==> src/rtl/sysreg_spr_ctrl_pkg.sv <==
// Shared definitions for the SPR update sequencer: command encodings,
// state encodings and a small command decode helper.
package sysreg_spr_ctrl_pkg;

  localparam int SPR_W = 32;

  typedef enum logic [1:0] {
    EXE_CMD_SET = 2'b00,
    EXE_CMD_ADD = 2'b01,
    EXE_CMD_SUB = 2'b10,
    EXE_CMD_NOP = 2'b11
  } exe_cmd_e;

  localparam logic [1:0] ST_IDLE       = 2'd0;
  localparam logic [1:0] ST_ENTRY_SAVE = 2'd1;
  localparam logic [1:0] ST_ENTRY_LOAD = 2'd2;
  localparam logic [1:0] ST_RET_LOAD   = 2'd3;

  typedef enum logic [1:0] {
    IDLE       = ST_IDLE,
    ENTRY_SAVE = ST_ENTRY_SAVE,
    ENTRY_LOAD = ST_ENTRY_LOAD,
    RET_LOAD   = ST_RET_LOAD
  } state_e;

  // The reserved encoding is accepted but never produces a register write.
  function automatic logic cmd_writes(input logic [1:0] cmd);
    return cmd != EXE_CMD_NOP;
  endfunction

endpackage

==> src/rtl/sysreg_spr_alu.sv <==
// Combinational set/add/sub of an operand against the current SPR base.
// Arithmetic wraps modulo 2^N; carry and borrow are dropped.
module sysreg_spr_alu
  import sysreg_spr_ctrl_pkg::*;
#(
  parameter int N = SPR_W
) (
  input  logic [1:0]   cmd,
  input  logic [N-1:0] base,
  input  logic [N-1:0] operand,
  output logic [N-1:0] result,
  output logic         write_en
);

  // Select the new SPR value for the requested command.
  always_comb begin
    result   = base;
    write_en = cmd_writes(cmd);
    case (exe_cmd_e'(cmd))
      EXE_CMD_SET: result = operand;
      EXE_CMD_ADD: result = base + operand;
      EXE_CMD_SUB: result = base - operand;
      default:     result = base;
    endcase
  end

endmodule

==> src/rtl/sysreg_spr_ctrl.sv <==
// SPR write-port sequencer: arbitrates exception entry, exception return and
// execute-stage commands onto the SPR register, keeping a one-entry shadow of
// the interrupted user stack pointer.
//
//   state      | meaning
//   -----------+---------------------------------------------------------
//   IDLE       | accepting requests (entry > return > execute)
//   ENTRY_SAVE | capture base into shadow if empty; launch KSP write + ack
//   ENTRY_LOAD | KSP write strobe and ack visible on the outputs
//   RET_LOAD   | shadow restore strobe (or error) and ack visible
//
// Outputs are registered, so each write/ack is decided one state earlier
// than the state in which it is seen on the pins.
module sysreg_spr_ctrl
  import sysreg_spr_ctrl_pkg::*;
#(
  parameter int N = SPR_W
) (
  input  logic         iCLOCK,
  input  logic         iRESET_SYNC,
  input  logic         iEXE_REQ,
  input  logic [1:0]   iEXE_CMD,
  input  logic [N-1:0] iEXE_DATA,
  output logic         oEXE_BUSY,
  input  logic         iEXCEPT_ENTRY_REQ,
  input  logic [N-1:0] iEXCEPT_KSP,
  input  logic         iEXCEPT_RETURN_REQ,
  output logic         oEXCEPT_ACK,
  output logic         oEXCEPT_ERR,
  output logic         oSPR_REGIST_REQ,
  output logic [N-1:0] oSPR_REGIST_DATA,
  input  logic [N-1:0] iSPR_INFO_DATA,
  output logic         oSHADOW_VALID,
  output logic [N-1:0] oSHADOW_DATA
);

  state_e       state_q, state_d;
  logic         shadow_valid_q, shadow_valid_d;
  logic [N-1:0] shadow_data_q, shadow_data_d;
  logic         regist_req_q, regist_req_d;
  logic [N-1:0] regist_data_q, regist_data_d;
  logic         ack_q, ack_d;
  logic         err_q, err_d;

  logic [N-1:0] base;
  logic [N-1:0] alu_result;
  logic         alu_write;

  // A write still in flight has not reached the register yet; use it as base.
  assign base = regist_req_q ? regist_data_q : iSPR_INFO_DATA;

  sysreg_spr_alu #(.N(N)) u_alu (
    .cmd      (iEXE_CMD),
    .base     (base),
    .operand  (iEXE_DATA),
    .result   (alu_result),
    .write_en (alu_write)
  );

  // Next-state, shadow and registered-output decisions.
  always_comb begin
    state_d        = state_q;
    shadow_valid_d = shadow_valid_q;
    shadow_data_d  = shadow_data_q;
    regist_req_d   = 1'b0;
    regist_data_d  = regist_data_q;
    ack_d          = 1'b0;
    err_d          = 1'b0;
    case (state_q)
      IDLE: begin
        if (iEXCEPT_ENTRY_REQ) begin
          state_d = ENTRY_SAVE;
        end else if (iEXCEPT_RETURN_REQ) begin
          state_d = RET_LOAD;
          ack_d   = 1'b1;
          if (shadow_valid_q) begin
            regist_req_d   = 1'b1;
            regist_data_d  = shadow_data_q;
            shadow_valid_d = 1'b0;
          end else begin
            err_d = 1'b1;
          end
        end else if (iEXE_REQ) begin
          regist_req_d = alu_write;
          if (alu_write) begin
            regist_data_d = alu_result;
          end
        end
      end
      ENTRY_SAVE: begin
        // A nested entry keeps the outermost user stack pointer.
        if (!shadow_valid_q) begin
          shadow_data_d  = base;
          shadow_valid_d = 1'b1;
        end
        regist_req_d  = 1'b1;
        regist_data_d = iEXCEPT_KSP;
        ack_d         = 1'b1;
        state_d       = ENTRY_LOAD;
      end
      ENTRY_LOAD: state_d = IDLE;
      RET_LOAD:   state_d = IDLE;
      default:    state_d = IDLE;
    endcase
  end

  // State, shadow and output registers with synchronous reset.
  always_ff @(posedge iCLOCK) begin
    if (iRESET_SYNC) begin
      state_q        <= IDLE;
      shadow_valid_q <= 1'b0;
      shadow_data_q  <= '0;
      regist_req_q   <= 1'b0;
      regist_data_q  <= '0;
      ack_q          <= 1'b0;
      err_q          <= 1'b0;
    end else begin
      state_q        <= state_d;
      shadow_valid_q <= shadow_valid_d;
      shadow_data_q  <= shadow_data_d;
      regist_req_q   <= regist_req_d;
      regist_data_q  <= regist_data_d;
      ack_q          <= ack_d;
      err_q          <= err_d;
    end
  end

  assign oEXE_BUSY        = (state_q != IDLE) | iEXCEPT_ENTRY_REQ | iEXCEPT_RETURN_REQ;
  assign oEXCEPT_ACK      = ack_q;
  assign oEXCEPT_ERR      = err_q;
  assign oSPR_REGIST_REQ  = regist_req_q;
  assign oSPR_REGIST_DATA = regist_data_q;
  assign oSHADOW_VALID    = shadow_valid_q;
  assign oSHADOW_DATA     = shadow_data_q;

endmodule

==> config.mk <==
export PLATFORM = ihp-sg13g2
export DESIGN_NAME = sysreg_spr_ctrl
export DESIGN_NICKNAME = d
export VERILOG_FILES = /design/src/rtl/sysreg_spr_ctrl_pkg.sv /design/src/rtl/sysreg_spr_alu.sv /design/src/rtl/sysreg_spr_ctrl.sv
export SDC_FILE = /design/constraint.sdc
export NUM_CORES = 1
export LEC_CHECK = 0
export BUFFER_PORTS_ARGS = -buffer_cell sg13g2_buf_2
export CORE_MARGIN = 22
export CORE_UTILIZATION = 28
export CTS_CLUSTER_DIAMETER = 150
export DETAILED_ROUTE_END_ITERATION = 10
export GPL_TIMING_DRIVEN = 0
export PLACE_DENSITY_LB_ADDON = 0.12
export SLEW_MARGIN = 20
export SYNTH_ARGS = -nofsm -noshare
export SYNTH_HDL_FRONTEND = slang
export SYNTH_SLANG_ARGS = --single-unit
==> constraint.sdc <==
create_clock -name iCLOCK -period 3.1 [get_ports iCLOCK]
set_input_delay 0.62 -clock iCLOCK [delete_from_list [all_inputs] [get_ports iCLOCK]]
set_output_delay 0.62 -clock iCLOCK [all_outputs]
set_load 0.01 [all_outputs]
==> results of run 1 <==
[final cells by class]
cell class / count / area, um2 / area share
timing repair buffer: 403 / 4040 / 0.163
inverter: 54 / 298 / 0.0120
buffer: 204 / 2600 / 0.105
clock buffer: 17 / 749 / 0.0303
clock inverter: 10 / 54.4 / 0.00220
tie: 70 / 508 / 0.0205
multi-input combinational: 1286 / 13100 / 0.528
sequential: 70 / 3430 / 0.139
[repair_timing]
action / in CTS / in global routing
endpoints found under the hold margin: 0 / 0
gates resized for setup: 166 / 78
setup endpoints to repair: 43 / 24
setup buffers: 68 / 79
pin swaps: 66 / 93
[cell usage after synthesis]
master    instances  area (um2)
a21o_1           37         470
a21o_2            1        14.5
a21oi_1         158        1430
a21oi_2           5        72.6
a221oi_1         58         842
a22oi_1          41         445
and2_1           31         281
and3_1            8         102
and4_1            5        72.6
and4_2            1        16.3
buf_1           122         885
buf_16            5         227
buf_2            53         481
buf_4            20         290
buf_8            17         401
dfrbpq_1         70        3430
inv_1            53         288
inv_2             1        7.26
mux2_1           31         562
mux2_2            5        99.8
nand2_1         135         980
nand2_2           3        32.7
nand2b_1         21         191
nand3_1          79         717
nand3b_1         10         127
nand4_1          21         229
nor2_1          190        1380
nor2_2            5        54.4
nor2b_1          34         308
nor3_1           83         753
nor3_2            5        81.6
nor4_1           44         479
nor4_2            6         131
o21ai_1         174        1580
or2_1            18         163
or3_1            13         165
or3_2             2        29.0
or4_1            11         160
or4_2             1        16.3
tiehi             1        7.26
xnor2_1          45         653
xor2_1            5        72.6
[metrics by stage]
stage,hold slack [ps],power (W)
after floorplan,308,0.00244
after global placement,304,0.00297
after detailed placement,312,0.00308
after CTS,320,0.00441
after global routing,343,0.00471
final,321,0.00451
[state kept, by name, indices dropped and copies added (netlist names)]
| signal | cells |
|---|---|
| oEXCEPT_ACK | 1 |
| oSHADOW_DATA | 32 |
| oSPR_REGIST_REQ | 1 |
| oSHADOW_VALID | 1 |
| state_q | 2 |
| oEXCEPT_ERR | 1 |
| oSPR_REGIST_DATA | 32 |
[layer usage]
| layer | GRT usage | up-vias |
|---|---|---|
| Metal5 | 0 | - |
| Metal4 | 0.0105 | 18 |
| Metal3 | 0.204 | 816 |
| Metal2 | 0.272 | 6807 |
| Metal1 | - | 6686 |
[worst min-delay path by stage]
stage,end,cells after the start
6_report,oSPR_REGIST_DATA[1]$_SDFFE_PP0P_,2
2_1_floorplan,oSPR_REGIST_DATA[1]$_SDFFE_PP0P_,2
5_1_grt,oSPR_REGIST_DATA[1]$_SDFFE_PP0P_,2
3_3_place_gp,oSPR_REGIST_DATA[1]$_SDFFE_PP0P_,2
4_1_cts,oSPR_REGIST_DATA[1]$_SDFFE_PP0P_,2
3_5_place_dp,oSPR_REGIST_DATA[1]$_SDFFE_PP0P_,2
[power groups by stage]
stage / Clock, W / Sequential [W] / Combinational [W]
global route: 0.00125 / 0.00145 / 0.00201
CTS: 0.00121 / 0.00144 / 0.00176
detailed placement: 0 / 0.00145 / 0.00163
global placement: 0 / 0.00145 / 0.00152
floorplan: 0 / 0.00143 / 0.00101
finish: 0.00120 / 0.00144 / 0.00187
[kinds of logic after synthesis]
kind of cell / count (synthesis) / synth area share
AOI/OAI and AO/OA: 474 / 0.259
xor gates and xnor gates: 50 / 0.0388
buffers and inverters: 271 / 0.138
DFF: 70 / 0.183
muxes: 36 / 0.0354
other: 1 / 0.000388
and+or+nand+nor: 726 / 0.345
[worst reg2reg max path, stage by stage (launching register included)]
cell and delay [ps]:
dfrbpq_2 190, buf_8 90, buf_8 100, mux2_1 190, buf_1 130, buf_1 210
nand2_1 90, o21ai_1 60, a22oi_1 180, or4_1 150, a21o_2 130, nand2_2 70
a221oi_1 300, buf_8 160, buf_2 90, mux2_1 160, or2_1 140, a221oi_1 150
nand4_1 150, o21ai_1 210, a21oi_1 100
==> qor.yml, run 1 <==
critical_path:
  critPathTopFamily: "buffers and inverters"
  path_depth: 22
  startpoint_type: "input pin"
  crit_type: "input pin to flip-flop"
  slowest_delay_ps: 310
  crit_end: "oSPR_REGIST_DATA[22]$_SDFFE_PP0P_"
  path_max_fanout: 5
  cp_slowest_cell: "a221oi_1"
  crit_arrival_ps: 3420
  worstSetupEndpointType: "flip-flop"
  rr_endpoint: "oSPR_REGIST_DATA[22]$_SDFFE_PP0P_"
  r2r_cells: 20
  crit_path_start: "iEXE_DATA[6]"
  timing.rr.start: "oSPR_REGIST_REQ$_SDFF_PP0_"
  crit_buf_inv: 9
  crit_top_cell: "buf_16"
  cp.required_ps: 3270
  worstPathCellList: "buf_16 -> buf_16 -> buf_16 -> nor2_2 -> nand3_1 -> buf_4 -> buf_16 -> nor3_2 -> buf_2 -> a221oi_1 -> buf_2 -> xnor2_1 -> nor4_2 -> a221oi_1 -> buf_8 -> buf_2 -> mux2_1 -> or2_1 -> a221oi_1 -> nand4_1 -> o21ai_1 -> a21oi_1"
  r2r_slack_ps: -80
layout:
  drive_above_1_share: 0.199
  finish.utilization: 0.373
  diodes: 0
  nNetsFinal: 2209
  final_cells: 2114
  layout_common_cells: "301 x buf_1, 202 x buf_2, 183 x nor2_1, 174 x o21ai_1, 137 x a21oi_1"
  fillers: 4609
  final_common_cell: "buf_1"
  final_area_um2: 24800
  area.growth.synth_to_final_pct: 32.2
route:
  num_vias: 14300
  post-route-drc-count: 0
  vias_per_cell: 6.78
  drtPass1Iterations: 5
  postRouteAntennaNets: 0
  metal2Wirelength_um: 38500
  topRoutingLayerUsed: "Metal5"
  wl_um: 86800
  drt_iter0_markers: 1177
  wl_per_cell_um: 41.1
  wl_metal4_um: 7420
  metal3_wirelength_um: 40700
timing:
  tightest_slew_ps: 483
  fin_crit_sh: 1.05
  final-hold-violation-count: 0
  setup_viol: 11
  fmax_mhz: 308
  drv_fanout: 1
  slew_headroom: 0.807
  fin_setup_tns_ps: -744
  skew_ps: 4.74
  final.min_clock_period_ps: 3250
  drv_slew: 0
  rsz0062_at_grt: "true"
  worst_slack_ps: -151
synth:
  yosysUniqueCellTypes: 42
  yosysSeqAreaShare: 0.183
  synth_area_per_cell_um2: 11.5
  ys_seq_elements: 70
  synth_area_um2: 18700
  yosys_warnings: 1
  synth_cells: 1628
pwr:
  p_int_w: 0.00291
  sw_frac_of_total: 0.354
  p_comb_frac: 0.415
  powerDensity_nw_per_um2: 182
  leakagePower_nw: 2700
  vdd_drop_max_mv: 2.40
  clockPowerShare: 0.266
  power.switching_w: 0.00160
  seqPwrFrac: 0.319
placed_design:
  gp_congestion: 0.547
  post-place-ws_ps: -2100
  detailed_place_hpwl_um: 70500
  place.port_buffers: 144
  dp.cells: 1963
  placed_area_um2: 21400
floorplan:
  die-area_um2: 91600
  fp.coreArea_um2: 66400
  num_io_pins: 172
  num_tap_cells: 0
  die-height_um: 303
  start_util: 0.282
  rows: 68
  die_width_um: 303
clocking:
  cts_tree: "built"
  cts_hold_buf: 0
  root_buffer: "buf_8"
  clk_path_buf_depth: 2
  clk_pin_slew_ps: 30
  cts_buffers: 17
  insertion_delay_ps: 300
  cts_sinks: 70
  htree_levels: 4
global_routing:
  antenna_found_initial: 0
  grt-ovfl-total: 0
  grt_start_max_net_pins: 17
  grt_usage: 0.120
  grt_pass1_vias: 13500
  grt_pass1_wl_um: 119000
run_status:
  violations: "fanout limit, setup timing"
  status: "complete, but fails checks"
flow_run:
  drv_cap: 0
hold_path:
  holdCritPathClass: "flip-flop to flip-flop"
  holdCritStartpoint: "oSPR_REGIST_DATA[1]$_SDFFE_PP0P_"
No activity file was read; power rests on OpenSTA's default activity.
==> inputs of run 2 (changes only) <==
--- a/config.mk
+++ b/config.mk
@@ -6,6 +6,7 @@
 export NUM_CORES = 1
 export LEC_CHECK = 0
 export BUFFER_PORTS_ARGS = -buffer_cell sg13g2_buf_2
+export CORE_ASPECT_RATIO = 1.75
 export CORE_MARGIN = 22
 export CORE_UTILIZATION = 28
 export CTS_CLUSTER_DIAMETER = 150
==> run 2 against run 1 <==
The run still ends with fanout limit, setup timing unresolved. Critical path depth is 2 higher. Count of clock-buffer cells in the layout stayed put. Clock power barely moved. Register-to-register slack got worse by 60 ps. Non-clock buffer count shrank 11. Die area is 0.98% higher. Critical endpoint unchanged. Highest routed layer unchanged.
==> qor.yml, run 2 (synthesis results as in run 1) <==
layout:
  diodes: 0  # unchanged
  nNetsFinal: 2198  # -0.50%
  final_common_cell: "buf_1"
  area.growth.synth_to_final_pct: 32.1
  finish.utilization: 0.372  # -0.000933
  final_cells: 2103  # -0.52%
  drive_above_1_share: 0.215  # +0.0163
  seqCellArea_um2: 3430  # unchanged
  final_area_um2: 24700  # -0.12%
  layout_common_cells: "273 x buf_1, 208 x buf_2, 185 x nor2_1, 174 x o21ai_1, 135 x a21oi_1"
  fillers: 4557  # -1.1%
  multiInputGateArea_um2: 13100  # +0.54%
pwr:
  leakagePower_nw: 2710  # +0.45%
  powerDensity_nw_per_um2: 184  # +1.2%
  vdd_drop_max_mv: 8.51  # +260%
critical_path:
  crit_top_cell: "a221oi_1"
  startpoint_type: "input pin"
  worstSetupEndpointType: "flip-flop"
  slowest_delay_ps: 230  # -80 ps
  cp_slowest_cell: "a221oi_1"
  crit_type: "input pin to flip-flop"
  crit_arrival_ps: 3470  # +50 ps
  cp.required_ps: 3200  # -70 ps
  path_max_fanout: 5  # unchanged
  worstPathCellList: "buf_16 -> buf_16 -> buf_16 -> or3_2 -> buf_8 -> buf_16 -> buf_2 -> o21ai_1 -> a221oi_1 -> nand4_1 -> a21o_1 -> a21o_2 -> buf_8 -> nand2_2 -> a221oi_1 -> buf_8 -> buf_8 -> a221oi_1 -> a221oi_1 -> buf_2 -> a221oi_1 -> nand4_1 -> o21ai_1 -> a21oi_1"
floorplan:
  num_io_pins: 172  # unchanged
  fp.coreArea_um2: 66500  # +0.13%
  num_tap_cells: 0  # unchanged
  die-area_um2: 92500  # +0.98%
  rows: 90  # +32%
  start_util: 0.282  # -0.000354
  die_width_um: 240  # -21%
  die-height_um: 386  # +28%
clocking:
  cts_buffers: 17  # unchanged
  cts_hold_buf: 0  # unchanged
  clk_pin_slew_ps: 20  # about the same
  root_buffer: "buf_16"
  clk_path_buf_depth: 2  # unchanged
  cts_sinks: 70  # unchanged
  cts_tree: "built"
  insertion_delay_ps: 240  # -60 ps
  htree_levels: 4  # unchanged
hold_path:
  holdCritPathClass: "flip-flop to flip-flop"
global_routing:
  grt-ovfl-total: 0  # unchanged
  antenna_found_initial: 0  # unchanged
  grt_use_metal4: 0.0394  # +0.0289
  busiest_layer: "Metal2"
  grt_pass1_vias: 13500  # -0.41%
  use_metal2: 0.307  # +0.0349
  grt_usage: 0.126  # +0.00650
  grt_start_max_net_pins: 17  # unchanged
  metal3_usage: 0.177  # -0.0270
  grt_pass1_wl_um: 122000  # +2.4%
timing:
  skew_ps: 22.3  # +17.6 ps
  drv_fanout: 1  # unchanged
  worst_slack_ps: -273  # -122 ps
  final.min_clock_period_ps: 3370  # +122 ps
  slew_headroom: 0.798  # -0.00896
  hold_slack_ps: 312  # -8.02 ps
  fin_crit_sh: 1.09  # +0.0392
  rsz0062_at_grt: "true"
  final-hold-violation-count: 0  # unchanged
  setup_viol: 11  # unchanged
  tightest_slew_ps: 506  # +22.5 ps
  drv_slew: 0  # unchanged
  fmax_mhz: 296  # -3.6%
placed_design:
  detailed_place_hpwl_um: 73000  # +3.6%
  gp_congestion: 0.550  # +0.62%
  place.port_buffers: 144  # unchanged
  placed_area_um2: 21400  # unchanged
  dp.cells: 1963  # unchanged
route:
  drtPass1Iterations: 5  # unchanged
  num_vias: 14800  # +3.6%
  vias_per_cell: 7.06  # +4.1%
  postRouteAntennaNets: 0  # unchanged
  wl_um: 89800  # +3.3%
  post-route-drc-count: 0  # unchanged
  wl_per_cell_um: 42.7  # +3.9%
  drt_iter0_markers: 1235  # +4.9%
run_status:
  violations: "fanout limit, setup timing"
  status: "complete, but fails checks"
flow_run:
  drv_cap: 0  # unchanged
[run 2: changes by cell type in the layout (fill, tap and decap cells not counted), moves of 4 or more]
cell	delta
buf_1	-28
buf_4	+14
buf_2	+6
nor4_1	-5
nor4_2	+5
buf_16	-4
nand2_1	-4
nand2_2	+4
[run 2: report_power, final]
part,switching [W],internal (W),total (W)
Sequential,0.0000734,0.00136,0.00144
Clock,0.000406,0.000801,0.00121
Combinational,0.00113,0.000785,0.00192
Total,0.00161,0.00295,0.00456
[run 2: what timing repair did]
action                     in CTS  in global routing
setup buffers                 100                 41
resized for setup             196                 80
setup endpoints to repair      43                 25
pin swaps                     115                 89
[run 2: critical path, delay by kind of cell]
kind	cells	cell delay, ps
buffers and inverters	10	810
AOI/OAI and AO/OA	10	1520
and+or+nand+nor	4	500
[run 2: final cells by class]
class | count | share of cell area
flip-flops and latches | 70 | 0.139
tie cells | 70 | 0.0205
clock buffers | 17 | 0.0312
plain buffers | 201 | 0.102
clock inverters | 10 | 0.00220
multi-input cells | 1286 | 0.532
repair buffers | 395 | 0.161
inverters | 54 | 0.0121
[run 2: through the flow]
stage               total power (W)  setup slack (ps)  TNS, ps
detailed placement          0.00309             -1860   -45680
global placement            0.00298              -585    -7000
CTS                         0.00449              -176    -1370
floorplan                   0.00244              77.2        0
global route                0.00478              -403    -1960
finish                      0.00456              -273    -1020
[run 2: metal layers]
layer,routed length [um],share of wire,up-vias
Metal1,-,-,6673
Metal2,40600,0.45,7078
Metal3,35900,0.40,1053
Metal4,13000,0.14,38
Metal5,306,0.0034,-
[run 2: path summary, 6_finish.rpt]
path,start,cells past startpoint,slack (ps),end
setup / recovery,iEXE_DATA[2],24,-270,oSPR_REGIST_DATA[22]$_SDFFE_PP0P_
hold / removal,oSPR_REGIST_DATA[1]$_SDFFE_PP0P_,2,310,oSPR_REGIST_DATA[1]$_SDFFE_PP0P_
setup reg to reg,oSPR_REGIST_REQ$_SDFF_PP0_,22,-140,oSPR_REGIST_DATA[22]$_SDFFE_PP0P_
hold reg to reg,oSPR_REGIST_DATA[1]$_SDFFE_PP0P_,2,310,oSPR_REGIST_DATA[1]$_SDFFE_PP0P_
==> inputs of run 3 (changes only) <==
==> constraint.sdc (replaced) <==
create_clock -name iCLOCK -period 4.3 [get_ports iCLOCK]
set_input_delay 0.86 -clock iCLOCK [delete_from_list [all_inputs] [get_ports iCLOCK]]
set_output_delay 0.86 -clock iCLOCK [all_outputs]
set_load 0.01 [all_outputs]
==> run 3 against run 2 <==
The flow finishes with violations (fanout limit). First-iteration DRC count fell by 0.49%. Worst hold slack lost 2.1 ps. Non-clock buffer count down 97. Power shrank 31%. Combinational power decreased by 36%. Worst setup slack improved by 310 ps. Sequential cell count is the same. Critical path type unchanged. Largest cell class unchanged.
==> qor.yml, run 3 (synthesis results as in run 1) <==
pwr:
  leakagePower_nw: 2810  # +3.6%
  powerDensity_nw_per_um2: 140  # -24%
  vdd_drop_max_mv: 11.6  # +37%
placed_design:
  gp_congestion: 0.550  # unchanged
  detailed_place_hpwl_um: 73000  # unchanged
  placed_area_um2: 21400  # unchanged
  place.port_buffers: 144  # unchanged
  post-place-ws_ps: -903  # +960 ps
critical_path:
  worstSetupEndpointType: "flip-flop"
  path_max_fanout: 8  # +3
  cp_slowest_cell: "a221oi_1"
  cp.required_ps: 4410  # +1210 ps
  crit_type: "input pin to flip-flop"
  startpoint_type: "input pin"
  slowest_delay_ps: 250  # +20 ps
  crit_arrival_ps: 4370  # +900 ps
  crit_top_cell: "buf_1"
timing:
  drv_fanout: 1  # unchanged
  fin_crit_sh: 0.991
  final.min_clock_period_ps: 4260
  worst_slack_ps: 37.5  # +310 ps
  skew_ps: 21.0  # -1.35 ps
  hold_slack_ps: 310  # -2.12 ps
  tightest_slew_ps: 576  # +70.6 ps
  fmax_mhz: 235
  setup_viol: 0  # -11
  final-hold-violation-count: 0  # unchanged
  drv_slew: 0  # unchanged
  slew_headroom: 0.770  # -0.0282
  fin_setup_tns_ps: 0  # +1020 ps
global_routing:
  antenna_found_initial: 0  # unchanged
  grt_start_max_net_pins: 17  # unchanged
  grt_usage: 0.124  # -0.00251
  grt_pass1_vias: 13000  # -3.2%
  grt-ovfl-total: 0  # unchanged
  grt_pass1_wl_um: 119000  # -2.3%
layout:
  layout_common_cells: "240 x buf_1, 212 x buf_2, 190 x nor2_1, 174 x o21ai_1, 156 x a21oi_1"
  fillers: 4683  # +2.8%
  seqCellArea_um2: 3430  # about the same
  drive_above_1_share: 0.157  # -0.0584
  final_area_um2: 22400  # -9.3%
  final_common_cell: "buf_1"
  area.growth.synth_to_final_pct: 19.8
  finish.utilization: 0.338  # -0.0345
  diodes: 0  # unchanged
  multiInputGateArea_um2: 12700  # -3.2%
  nNetsFinal: 2101  # -4.4%
clocking:
  insertion_delay_ps: 240  # about the same
  htree_levels: 4  # unchanged
  cts_tree: "built"
  clk_pin_slew_ps: 30  # about the same
  root_buffer: "buf_16"
  cts_hold_buf: 0  # unchanged
  cts_sinks: 70  # unchanged
  cts_buffers: 17  # unchanged
  clk_path_buf_depth: 2  # unchanged
route:
  drtPass1Iterations: 5  # unchanged
  post-route-drc-count: 0  # unchanged
  vias_per_cell: 7.20  # +2.1%
  postRouteAntennaNets: 0  # unchanged
  wl_um: 87900  # -2.0%
  drt_iter0_markers: 1229  # -0.49%
  num_vias: 14500  # -2.6%
  wl_per_cell_um: 43.8  # +2.7%
floorplan:
  fp.coreArea_um2: 66500  # unchanged
  rows: 90  # unchanged
  die_width_um: 240  # unchanged
  die-area_um2: 92500  # unchanged
  num_tap_cells: 0  # unchanged
  start_util: 0.282  # unchanged
  num_io_pins: 172  # unchanged
  die-height_um: 386  # unchanged
hold_path:
  holdCritPathClass: "flip-flop to flip-flop"
run_status:
  violations: "fanout limit"
  status: "complete, but fails checks"
flow_run:
  drv_cap: 0  # unchanged
run 3: cell types whose count changed in the layout (fill, tap and decap cells not counted), sizes merged:
cell	delta
buf	-97
run 3: power breakdown:
part	switching, W	total [W]	internal (W)
Clock	0.000291	0.000870	0.000577
Combinational	0.000772	0.00123	0.000457
Sequential	0.0000520	0.00103	0.000982
Total	0.00111	0.00313	0.00202
run 3: layout make-up:
type                    count  area share
tie cells                  70      0.0226
plain buffers             217       0.102
inverters                  54      0.0132
repair buffers            282       0.106
clock inverters            10     0.00243
flip-flops and latches     70       0.153
multi-input cells        1286       0.567
clock buffers              17      0.0344
run 3: routing by layer:
metal	vias to the layer above	wire length, um	GRT usage
Metal1	6472	-	-
Metal2	6929	40200	0.305
Metal3	1017	35500	0.175
Metal4	35	11900	0.0327
Metal5	-	314	0.000410
run 3: stage by stage:
stage / power, W / std cells
after floorplan: 0.00176 / 1697
after global placement: 0.00215 / 1841
after detailed placement: 0.00223 / 1963
after CTS: 0.00312 / 1990
after global routing: 0.00329 / 2006
final: 0.00313 / 2006
run 3: path summary, 6_finish.rpt:
kind	from	cells after the start	endpoint	slack [ps]
max	iEXE_DATA[2]	35	oSPR_REGIST_DATA[5]$_SDFFE_PP0P_	40
min	oSPR_REGIST_DATA[1]$_SDFFE_PP0P_	2	oSPR_REGIST_DATA[1]$_SDFFE_PP0P_	310
max reg2reg	oSPR_REGIST_REQ$_SDFF_PP0_	26	oSPR_REGIST_DATA[22]$_SDFFE_PP0P_	310
min reg2reg	oSPR_REGIST_DATA[1]$_SDFFE_PP0P_	2	oSPR_REGIST_DATA[1]$_SDFFE_PP0P_	310
run 3: repair_timing:
action,in CTS,in global routing
cloned,0,0
setup buffers,0,16
gates resized for setup,13,15
hold endpoints to repair,0,0
pin swaps,0,4
endpoints found under the setup margin,20,10
run 3: worst max-delay path, delay by kind of cell:
family,cells,cell delay [ps]
buffers and inverters,21,1750
AOI/OAI and AO/OA,10,1210
and+or+nand+nor,4,560
